### config.mk
export PLATFORM = asap7
export DESIGN_NAME = shift_result_stage
export DESIGN_NICKNAME = d
export VERILOG_FILES = /design/src/rtl/shift_result_stage.sv
export SDC_FILE = /design/constraint.sdc
export NUM_CORES = 1
export LEC_CHECK = 0
export BUFFER_PORTS_ARGS = -buffer_cell BUFx2_ASAP7_75t_R
export CAP_MARGIN = 10
export CELL_PAD_IN_SITES_DETAIL_PLACEMENT = 0
export CELL_PAD_IN_SITES_GLOBAL_PLACEMENT = 1
export CORE_ASPECT_RATIO = 2
export CORE_UTILIZATION = 46
export CORNER = TC
export CTS_BUF_LIST = BUFx2_ASAP7_75t_R BUFx4_ASAP7_75t_R BUFx8_ASAP7_75t_R
export DETAILED_ROUTE_END_ITERATION = 16
export PLACE_DENSITY = 0.95
export SETUP_SLACK_MARGIN = 5.0
export SLEW_MARGIN = 20
export SYNTH_ARGS = -nofsm -noshare
export SYNTH_HDL_FRONTEND = slang
export SYNTH_SLANG_ARGS = --single-unit
### constraint.sdc
# times in ps, capacitances in fF
create_clock -name clk -period 680 [get_ports clk]
set_clock_uncertainty 15 [all_clocks]
set_input_delay 34 -clock clk [delete_from_list [all_inputs] [get_ports clk]]
set_output_delay 34 -clock clk [all_outputs]
set_load 5 [all_outputs]
### src/rtl/shift_result_stage.sv
// shift_result_stage
// Registered output stage behind the 32-bit barrel left shifter. It captures the
// shifter result and derives the zero, negative and carry-out flags. A 2-entry
// skid buffer holds them behind a valid/ready handshake, so a writeback stall
// never loses or repeats a result.

module shift_result_stage #(
  parameter int DATA_W  = 32,
  parameter int SHAMT_W = 5,
  parameter int CNT_W   = 16
) (
  input  logic               clk,
  input  logic               rst_n,
  input  logic               in_valid,
  output logic               in_ready,
  input  logic [DATA_W-1:0]  in_result,
  input  logic [DATA_W-1:0]  in_a,
  input  logic [SHAMT_W-1:0] in_shamt,
  output logic               out_valid,
  input  logic               out_ready,
  output logic [DATA_W-1:0]  out_result,
  output logic               out_zero,
  output logic               out_neg,
  output logic               out_carry,
  output logic [CNT_W-1:0]   out_count
);

  typedef enum logic [1:0] {
    EMPTY = 2'd0,
    ONE   = 2'd1,
    FULL  = 2'd2
  } state_e;

  state_e              state_q;
  logic                inReady_q;
  logic                outValid_q;

  logic [DATA_W-1:0]   mResult_q;
  logic                mZero_q;
  logic                mNeg_q;
  logic                mCarry_q;

  logic [DATA_W-1:0]   sResult_q;
  logic                sZero_q;
  logic                sNeg_q;
  logic                sCarry_q;

  logic [CNT_W-1:0]    count_q;

  logic                accept;
  logic                deliver;
  logic [SHAMT_W-1:0]  carryIdx;
  logic                newZero;
  logic                newNeg;
  logic                newCarry;

  // Handshake events and the flags for the incoming entry. The carry is the last
  // bit of a pushed out of the word. That bit sits at index DATA_W - shamt.
  // DATA_W is a power of two, so this index equals -shamt modulo DATA_W.
  // A zero shift leaves no bit shifted out, so the flag is forced low in that case.
  always_comb begin
    accept   = in_valid & inReady_q;
    deliver  = outValid_q & out_ready;
    carryIdx = SHAMT_W'(DATA_W) - in_shamt;
    newZero  = (in_result == '0);
    newNeg   = in_result[DATA_W-1];
    newCarry = (in_shamt == '0) ? 1'b0 : in_a[carryIdx];
  end

  // Skid-buffer state machine. M drives the outputs and S catches the entry that
  // arrives while M is stalled. in_ready is registered from the next state, so it
  // never depends combinationally on out_ready.
  always_ff @(posedge clk) begin
    if (!rst_n) begin
      state_q    <= EMPTY;
      inReady_q  <= 1'b1;
      outValid_q <= 1'b0;
      mResult_q  <= '0;
      mZero_q    <= 1'b0;
      mNeg_q     <= 1'b0;
      mCarry_q   <= 1'b0;
      sResult_q  <= '0;
      sZero_q    <= 1'b0;
      sNeg_q     <= 1'b0;
      sCarry_q   <= 1'b0;
    end else begin
      case (state_q)
        EMPTY: begin
          if (accept) begin
            mResult_q  <= in_result;
            mZero_q    <= newZero;
            mNeg_q     <= newNeg;
            mCarry_q   <= newCarry;
            state_q    <= ONE;
            outValid_q <= 1'b1;
            inReady_q  <= 1'b1;
          end
        end
        ONE: begin
          if (accept && deliver) begin
            mResult_q <= in_result;
            mZero_q   <= newZero;
            mNeg_q    <= newNeg;
            mCarry_q  <= newCarry;
          end else if (accept) begin
            sResult_q <= in_result;
            sZero_q   <= newZero;
            sNeg_q    <= newNeg;
            sCarry_q  <= newCarry;
            state_q   <= FULL;
            inReady_q <= 1'b0;
          end else if (deliver) begin
            state_q    <= EMPTY;
            outValid_q <= 1'b0;
          end
        end
        FULL: begin
          if (deliver) begin
            mResult_q <= sResult_q;
            mZero_q   <= sZero_q;
            mNeg_q    <= sNeg_q;
            mCarry_q  <= sCarry_q;
            state_q   <= ONE;
            inReady_q <= 1'b1;
          end
        end
        default: begin
          state_q    <= EMPTY;
          inReady_q  <= 1'b1;
          outValid_q <= 1'b0;
        end
      endcase
    end
  end

  // Count completed output handshakes. The counter wraps naturally at 2^CNT_W.
  always_ff @(posedge clk) begin
    if (!rst_n) begin
      count_q <= '0;
    end else if (deliver) begin
      count_q <= count_q + CNT_W'(1);
    end
  end

  assign in_ready   = inReady_q;
  assign out_valid  = outValid_q;
  assign out_result = mResult_q;
  assign out_zero   = mZero_q;
  assign out_neg    = mNeg_q;
  assign out_carry  = mCarry_q;
  assign out_count  = count_q;

endmodule
==> impl_metrics.py, run 1 <==
metrics = {
    "clock_network": {
        "cts_setup_buffers": 0,
        "clkLatencyLatePin_ps": 64,
        "numCtsBuffers": 9,
        "cts-root-buf": "BUFx4",
        "cts_sinks": 88,
        "clockBufferDepth": 2,
        "cts_tree": "built",
        "cts_max_level": 3,
        "cts.clk_slew.worst_paths_ps": 26,
    },
    "power_and_ir_drop": {
        "pwr-share-comb_pct": 27.0,
        "power.leakage_nw": 71.0,
        "ir_drop_v": 0.00118,
        "clockPowerShare_pct": 22.8,
        "power_density_nw_per_um2": 4540,
        "power_frac_seq_pct": 50.2,
        "p_int_mw": 0.252,
        "total_power_mw": 0.362,
        "sw_frac_of_total_pct": 30.2,
        "switchingPower_mw": 0.109,
    },
    "worst_setup_path": {
        "crit_family": "compound AO/OA/AOI/OAI gates",
        "worstPathRequired_ps": 715,
        "arrival_ps": 431,
        "cp.buffers_inverters": 3,
        "crit_path_start_kind": "register",
        "crit_path_cell_trace": "INVx1 -> NAND2x1 -> AND2x2 -> OAI21x1 -> BUFx3 -> OA211x2 -> INVx1 -> OA211x2",
        "crit_fanout": 68,
        "cp_slowest_stage_delay_ps": 81,
        "critPathKind": "reg2reg",
        "end_kind": "register",
        "critical-path-slowest-cell": "OA211x2",
    },
    "place": {
        "place_hpwl_um": 873,
        "dpl_cell_area_um2": 75.5,
        "place_congestion": 0.509,
        "port_buffers": 125,
        "place_ws_ps": 283,
    },
    "logic_synthesis": {
        "ys_seq_area_share_pct": 39.4,
        "syn_inst": 520,
        "synthTopCellsByCount": "DFFHQNx1 (88), NAND2x1 (77), OA211x2 (72), INVx1 (66), OA21x2 (38)",
        "synth_seq_cells": 88,
        "yosysWarnings": 1,
        "syn-cell-area_um2": 65.1,
        "yosysUniqueCellTypes": 30,
        "synth_ff_type": "DFFHQNx1",
        "syn_avg_cell_area_um2": 0.125,
        "synth_most_common_cell": "DFFHQNx1",
        "yosysTopAreaCell": "DFFHQNx1",
        "synth_top_area_share_pct": 39.4,
        "synth_nets": 593,
        "ys_async_sr_fraction_pct": 0,
        "ys_top_cells_by_area": "DFFHQNx1 (39%), OA211x2 (13%), NAND2x1 (10%), OA21x2 (6.0%), NOR2x1 (4.8%)",
    },
    "final_layout": {
        "nets": 734,
        "layout.area.seq_um2": 25.7,
        "n_antenna_cell": 0,
        "final_cell_area_um2": 79.7,
        "filler_cell_count": 769,
        "multiInputGateArea_um2": 33.8,
        "area_growth_pct": 22.3,
        "drive_above_1_share_pct": 48.3,
    },
    "sta": {
        "setup_ws_ps": 284,
        "tns_ps": 0,
        "worstMarginPinSlew_ps": 240,
        "setup-violations-final": 0,
        "clock.fmax_mhz": 2530,
        "max-slew-margin-rel_pct": 25.1,
        "slew_violations": 0,
        "hold_viol": 0,
        "rsz0062_at_grt": "false",
        "fin_crit_ps": 396,
        "period_share_pct": 58.2,
    },
    "die": {
        "std_cell_rows": 62,
        "core_um2": 140,
        "pin_count": 126,
        "dieWidth_um": 10.4,
        "dieArea_um2": 196,
        "die_y_um": 18.8,
        "start_util_pct": 46.5,
    },
    "grt": {
        "grt_max_degree": 69,
        "overflow": 0,
        "grt_pass1_vias": 4594,
        "grt_util_all_layers_pct": 7.74,
        "grt_pass1_wl_um": 2060,
    },
    "route": {
        "drt_iter0_drc": 116,
        "finalWirelength_um": 1240,
        "via_count": 4845,
        "ant_nets": 0,
        "firstDrtPassIters": 4,
        "viasPerCell": 6.14,
        "wl_per_cell_um": 1.57,
        "drc": 0,
    },
    "min_path": {
        "hold_path.class": "in2reg",
    },
    "run": {
        "maxCapViolations": 0,
    },
    "status": {
        "status": "finished, final reports clean",
    },
}
==> kinds of logic (layout without fill, tap and decap cells) <==
family	count (synthesis)	after routing	synth area share, %
buf+inv	103	248	8.68
simple gates	174	174	24.1
xor+xnor	6	6	1.52
flops	88	88	39.4
compound gates	149	149	26.3
==> power by group through the flow <==
stage	Clock [mW]	Combinational (mW)	Sequential, mW
2_1_floorplan	0	0.0754	0.187
4_1_cts	0.0838	0.0977	0.182
6_report	0.0825	0.0975	0.182
3_3_place_gp	0	0.0933	0.188
3_5_place_dp	0	0.0939	0.188
5_1_grt	0.0879	0.102	0.183
==> path summary, 6_finish.rpt <==
path                     startpoint                   endpoint  slack (ps)  depth (start not counted)
min                    in_result[8]  sResult_q[8]$_SDFFE_PN0P_           4                          3
min reg2reg  out_carry$_SDFFE_PN0P_     out_carry$_SDFFE_PN0P_          54                          2
max          out_valid$_SDFFE_PN0P_      out_zero$_SDFFE_PN0P_         284                          8
max reg2reg  out_valid$_SDFFE_PN0P_      out_zero$_SDFFE_PN0P_         284                          8
==> final cells by class <==
cell class                 instances  share of cell area [%]
multi-input combinational        329                    42.5
sequential                        88                    32.2
timing repair buffer             167                    15.4
tap                              124                    4.54
inverter                          66                    3.62
clock buffer                      12                    1.56
clock inverter                     3                   0.274
==> metal layers <==
metal | up-vias | wire [um] | GRT usage [%]
M2 | 2483 | 491 | 17.2
M7 | - | 0 | 0
M4 | 50 | 129 | 3.64
M5 | 0 | 41 | 2.48
M6 | 0 | 0 | 0
M1 | 2051 | - | -
M3 | 261 | 573 | 14.7
==> per-stage QoR <==
| stage | hold WS [ps] | utilization, % | std cells |
|---|---|---|---|
| finish | 3.81 | 56.9 | 789 |
| global route | 0.371 | 56.9 | 789 |
| CTS | 1.84 | 56.7 | 785 |
| detailed placement | 54.3 | 53.9 | 736 |
| global placement | 52.4 | 53.9 | 736 |
| floorplan | 37.0 | - | 520 |
==> sequential cells by signal, summed over array words and instances (netlist names) <==
name / flops
in_ready: 1
out_carry: 1
out_count: 16
out_neg: 1
out_result: 31
out_valid: 1
out_zero: 1
sCarry_q: 1
sNeg_q: 1
sResult_q: 31
sZero_q: 1
state_q: 2
==> tightest hold or removal path: stages <==
cell	delay (ps)
BUFx2	15
BUFx2	19
OA211x2	30
==> layout by cell type (no fill, tap or decap), types with 2 or more instances in the layout <==
cell type,n
OR3x1,11
AO221x1,2
AO32x1,6
BUFx3,4
NOR2x1,36
OAI21x1,8
XNOR2x1,2
INVx1,66
AO21x1,5
BUFx2,165
OR2x2,5
AND3x2,2
AND3x1,10
BUFx4,9
DFFHQNx1,88
AOI22x1,4
AO22x1,9
AND2x2,14
OA21x2,38
XNOR2x2,4
OA211x2,72
NAND2x1,77
OR4x1,10
OR5x1,5
AOI21x1,3
==> timing repair <==
item,CTS,global route
setup endpoints to repair,0,0
hold endpoints to repair,34,4
resized for setup,0,0
hold buffers,34,4
Note: power is estimated with default switching activity, not from simulation.
==> run 2, diff against run 1 <==
--- a/config.mk
+++ b/config.mk
@@ -10,11 +10,11 @@
 export CELL_PAD_IN_SITES_DETAIL_PLACEMENT = 0
 export CELL_PAD_IN_SITES_GLOBAL_PLACEMENT = 1
 export CORE_ASPECT_RATIO = 2
-export CORE_UTILIZATION = 46
+export CORE_UTILIZATION = 39
 export CORNER = TC
 export CTS_BUF_LIST = BUFx2_ASAP7_75t_R BUFx4_ASAP7_75t_R BUFx8_ASAP7_75t_R
 export DETAILED_ROUTE_END_ITERATION = 16
-export PLACE_DENSITY = 0.95
+export PLACE_DENSITY = 0.88
 export SETUP_SLACK_MARGIN = 5.0
 export SLEW_MARGIN = 20
 export SYNTH_ARGS = -nofsm -noshare
==> constraint.sdc (replaced) <==
# times in ps, capacitances in fF
create_clock -name clk -period 335 [get_ports clk]
set_clock_uncertainty 15 [all_clocks]
set_input_delay 16.75 -clock clk [delete_from_list [all_inputs] [get_ports clk]]
set_output_delay 16.75 -clock clk [all_outputs]
set_load 5 [all_outputs]
==> impl_metrics.py, run 2 (synthesized netlist as in run 1, its figures left out) <==
metrics = {
    "route": {
        "wl_per_cell_um": 1.69,
        "wl_m4_um": 120,
        "ant_nets": 0,
        "via_count": 5253,
        "dr_wl_m3_um": 804,
        "drt-m2-wl_um": 470,
        "finalWirelength_um": 1460,
        "viasPerCell": 6.10,
        "drt_iter0_drc": 154,
        "firstDrtPassIters": 4,
        "drc": 0,
    },
    "clock_network": {
        "cts_tree": "built",
        "cts-root-buf": "BUFx4",
        "clockBufferDepth": 2,
        "cts_max_level": 3,
        "clkLatencyLatePin_ps": 67,
        "cts_sinks": 88,
        "numCtsBuffers": 9,
        "cts.clk_slew.worst_paths_ps": 31,
    },
    "sta": {
        "fin_crit_ps": 325,
        "hold_viol": 0,
        "period_share_pct": 96.9,
        "tns_ps": 0,
        "hold_slack_ps": 2.42,
        "slew_violations": 0,
        "rsz0062_at_grt": "true",
        "setup-violations-final": 0,
        "max-slew-margin-rel_pct": 62.1,
        "setup_ws_ps": 10.4,
        "worstMarginPinSlew_ps": 121,
        "clock.fmax_mhz": 3080,
    },
    "place": {
        "place_ws_ps": 10.1,
        "dp_cells": 760,
        "dpl_cell_area_um2": 77.1,
        "place_hpwl_um": 1070,
        "port_buffers": 125,
        "place_congestion": 0.533,
    },
    "final_layout": {
        "final_cell_mix": "BUFx2 (208), DFFHQNx1 (88), NAND2x1 (77)",
        "multiInputGateArea_um2": 33.8,
        "fin_util_pct": 51.7,
        "nets": 795,
        "drive_above_1_share_pct": 52.8,
        "area_growth_pct": 30.2,
        "filler_cell_count": 867,
        "final_common_cell": "BUFx2",
        "fin_cells": 861,
        "final_cell_area_um2": 84.8,
        "n_antenna_cell": 0,
        "layout.area.seq_um2": 25.7,
    },
    "power_and_ir_drop": {
        "power_density_nw_per_um2": 8900,
        "ir_drop_v": 0.00240,
        "power.leakage_nw": 77.4,
        "total_power_mw": 0.755,
    },
    "worst_setup_path": {
        "arrival_ps": 363,
        "end_kind": "register",
        "cp.buffers_inverters": 0,
        "critical-path-slowest-cell": "DFFHQNx1",
        "crit_top_cell": "OR4x1",
        "critPathKind": "reg2reg",
        "crit_path_start_kind": "register",
        "crit_path_cell_trace": "OR4x1 -> OR4x2 -> OR3x1 -> OR4x1 -> OR2x2 -> XNOR2x1 -> AND2x4",
        "crit_family": "simple AND/OR/NAND/NOR gates",
        "crit_fanout": 4,
        "cp_slowest_stage_delay_ps": 57,
        "worstPathRequired_ps": 374,
    },
    "status": {
        "status": "finished, final reports clean",
    },
    "die": {
        "pin_count": 126,
        "std_cell_rows": 67,
        "die_y_um": 20.3,
        "dieArea_um2": 226,
        "core_um2": 164,
        "start_util_pct": 39.7,
        "dieWidth_um": 11.1,
    },
    "grt": {
        "grt_pass1_wl_um": 2360,
        "overflow": 0,
        "grt_util_all_layers_pct": 7.94,
        "grt_max_degree": 69,
        "grt_pass1_vias": 5268,
    },
    "run": {
        "maxCapViolations": 0,
    },
    "min_path": {
        "hold_path.class": "in2reg",
    },
}
==> run 2: changes by cell type in the layout (fill, tap and decap cells not counted), sizes merged <==
cell  before  now
BUF      179  237
INV       69   73
==> run 2: worst paths after layout <==
kind | cells past startpoint | slack (ps) | start | to
min reg2reg | 2 | 52 | out_carry$_SDFFE_PN0P_ | out_carry$_SDFFE_PN0P_
max reg2reg | 7 | 10 | out_count[1]$_SDFFE_PN0P_ | out_count[13]$_SDFFE_PN0P_
min | 4 | 2 | in_result[20] | sResult_q[20]$_SDFFE_PN0P_
max | 7 | 10 | out_count[1]$_SDFFE_PN0P_ | out_count[13]$_SDFFE_PN0P_
==> run 2: area by class of cell <==
cell class | instances | area share, %
repair buffers | 228 | 20.1
clock buffers | 9 | 1.08
inverters | 66 | 3.40
well taps | 134 | 4.61
multi-input cells | 329 | 39.9
flip-flops and latches | 88 | 30.2
clock inverters | 7 | 0.670
==> run 2: worst min-delay path, delay by kind of cell <==
family	cells	cell delay, ps
AOI/OAI and AO/OA	1	30
buffers and inverters	3	55
==> run 2: power breakdown <==
group	leakage, nW	switching, mW	internal (mW)	total [mW]
Clock	1.71	0.114	0.0583	0.172
Sequential	19.6	0.0188	0.349	0.367
Combinational	56.2	0.110	0.105	0.215
==> run 2: repair_timing <==
item                                    in CTS  in global routing
endpoints found under the setup margin       0                  8
hold buffers                                78                  5
setup buffers                                0                  2
endpoints found under the hold margin       76                  5
resized for setup                            0                  2
==> run 2: routing by layer <==
metal / track usage (%) / vias up / share of wire (%)
M1: - / 2175 / -
M2: 14.4 / 2770 / 32
M3: 18.1 / 245 / 55
M4: 2.87 / 63 / 8.2
M5: 2.84 / 0 / 4.2
M6: 0 / 0 / 0
M7: 0 / - / 0
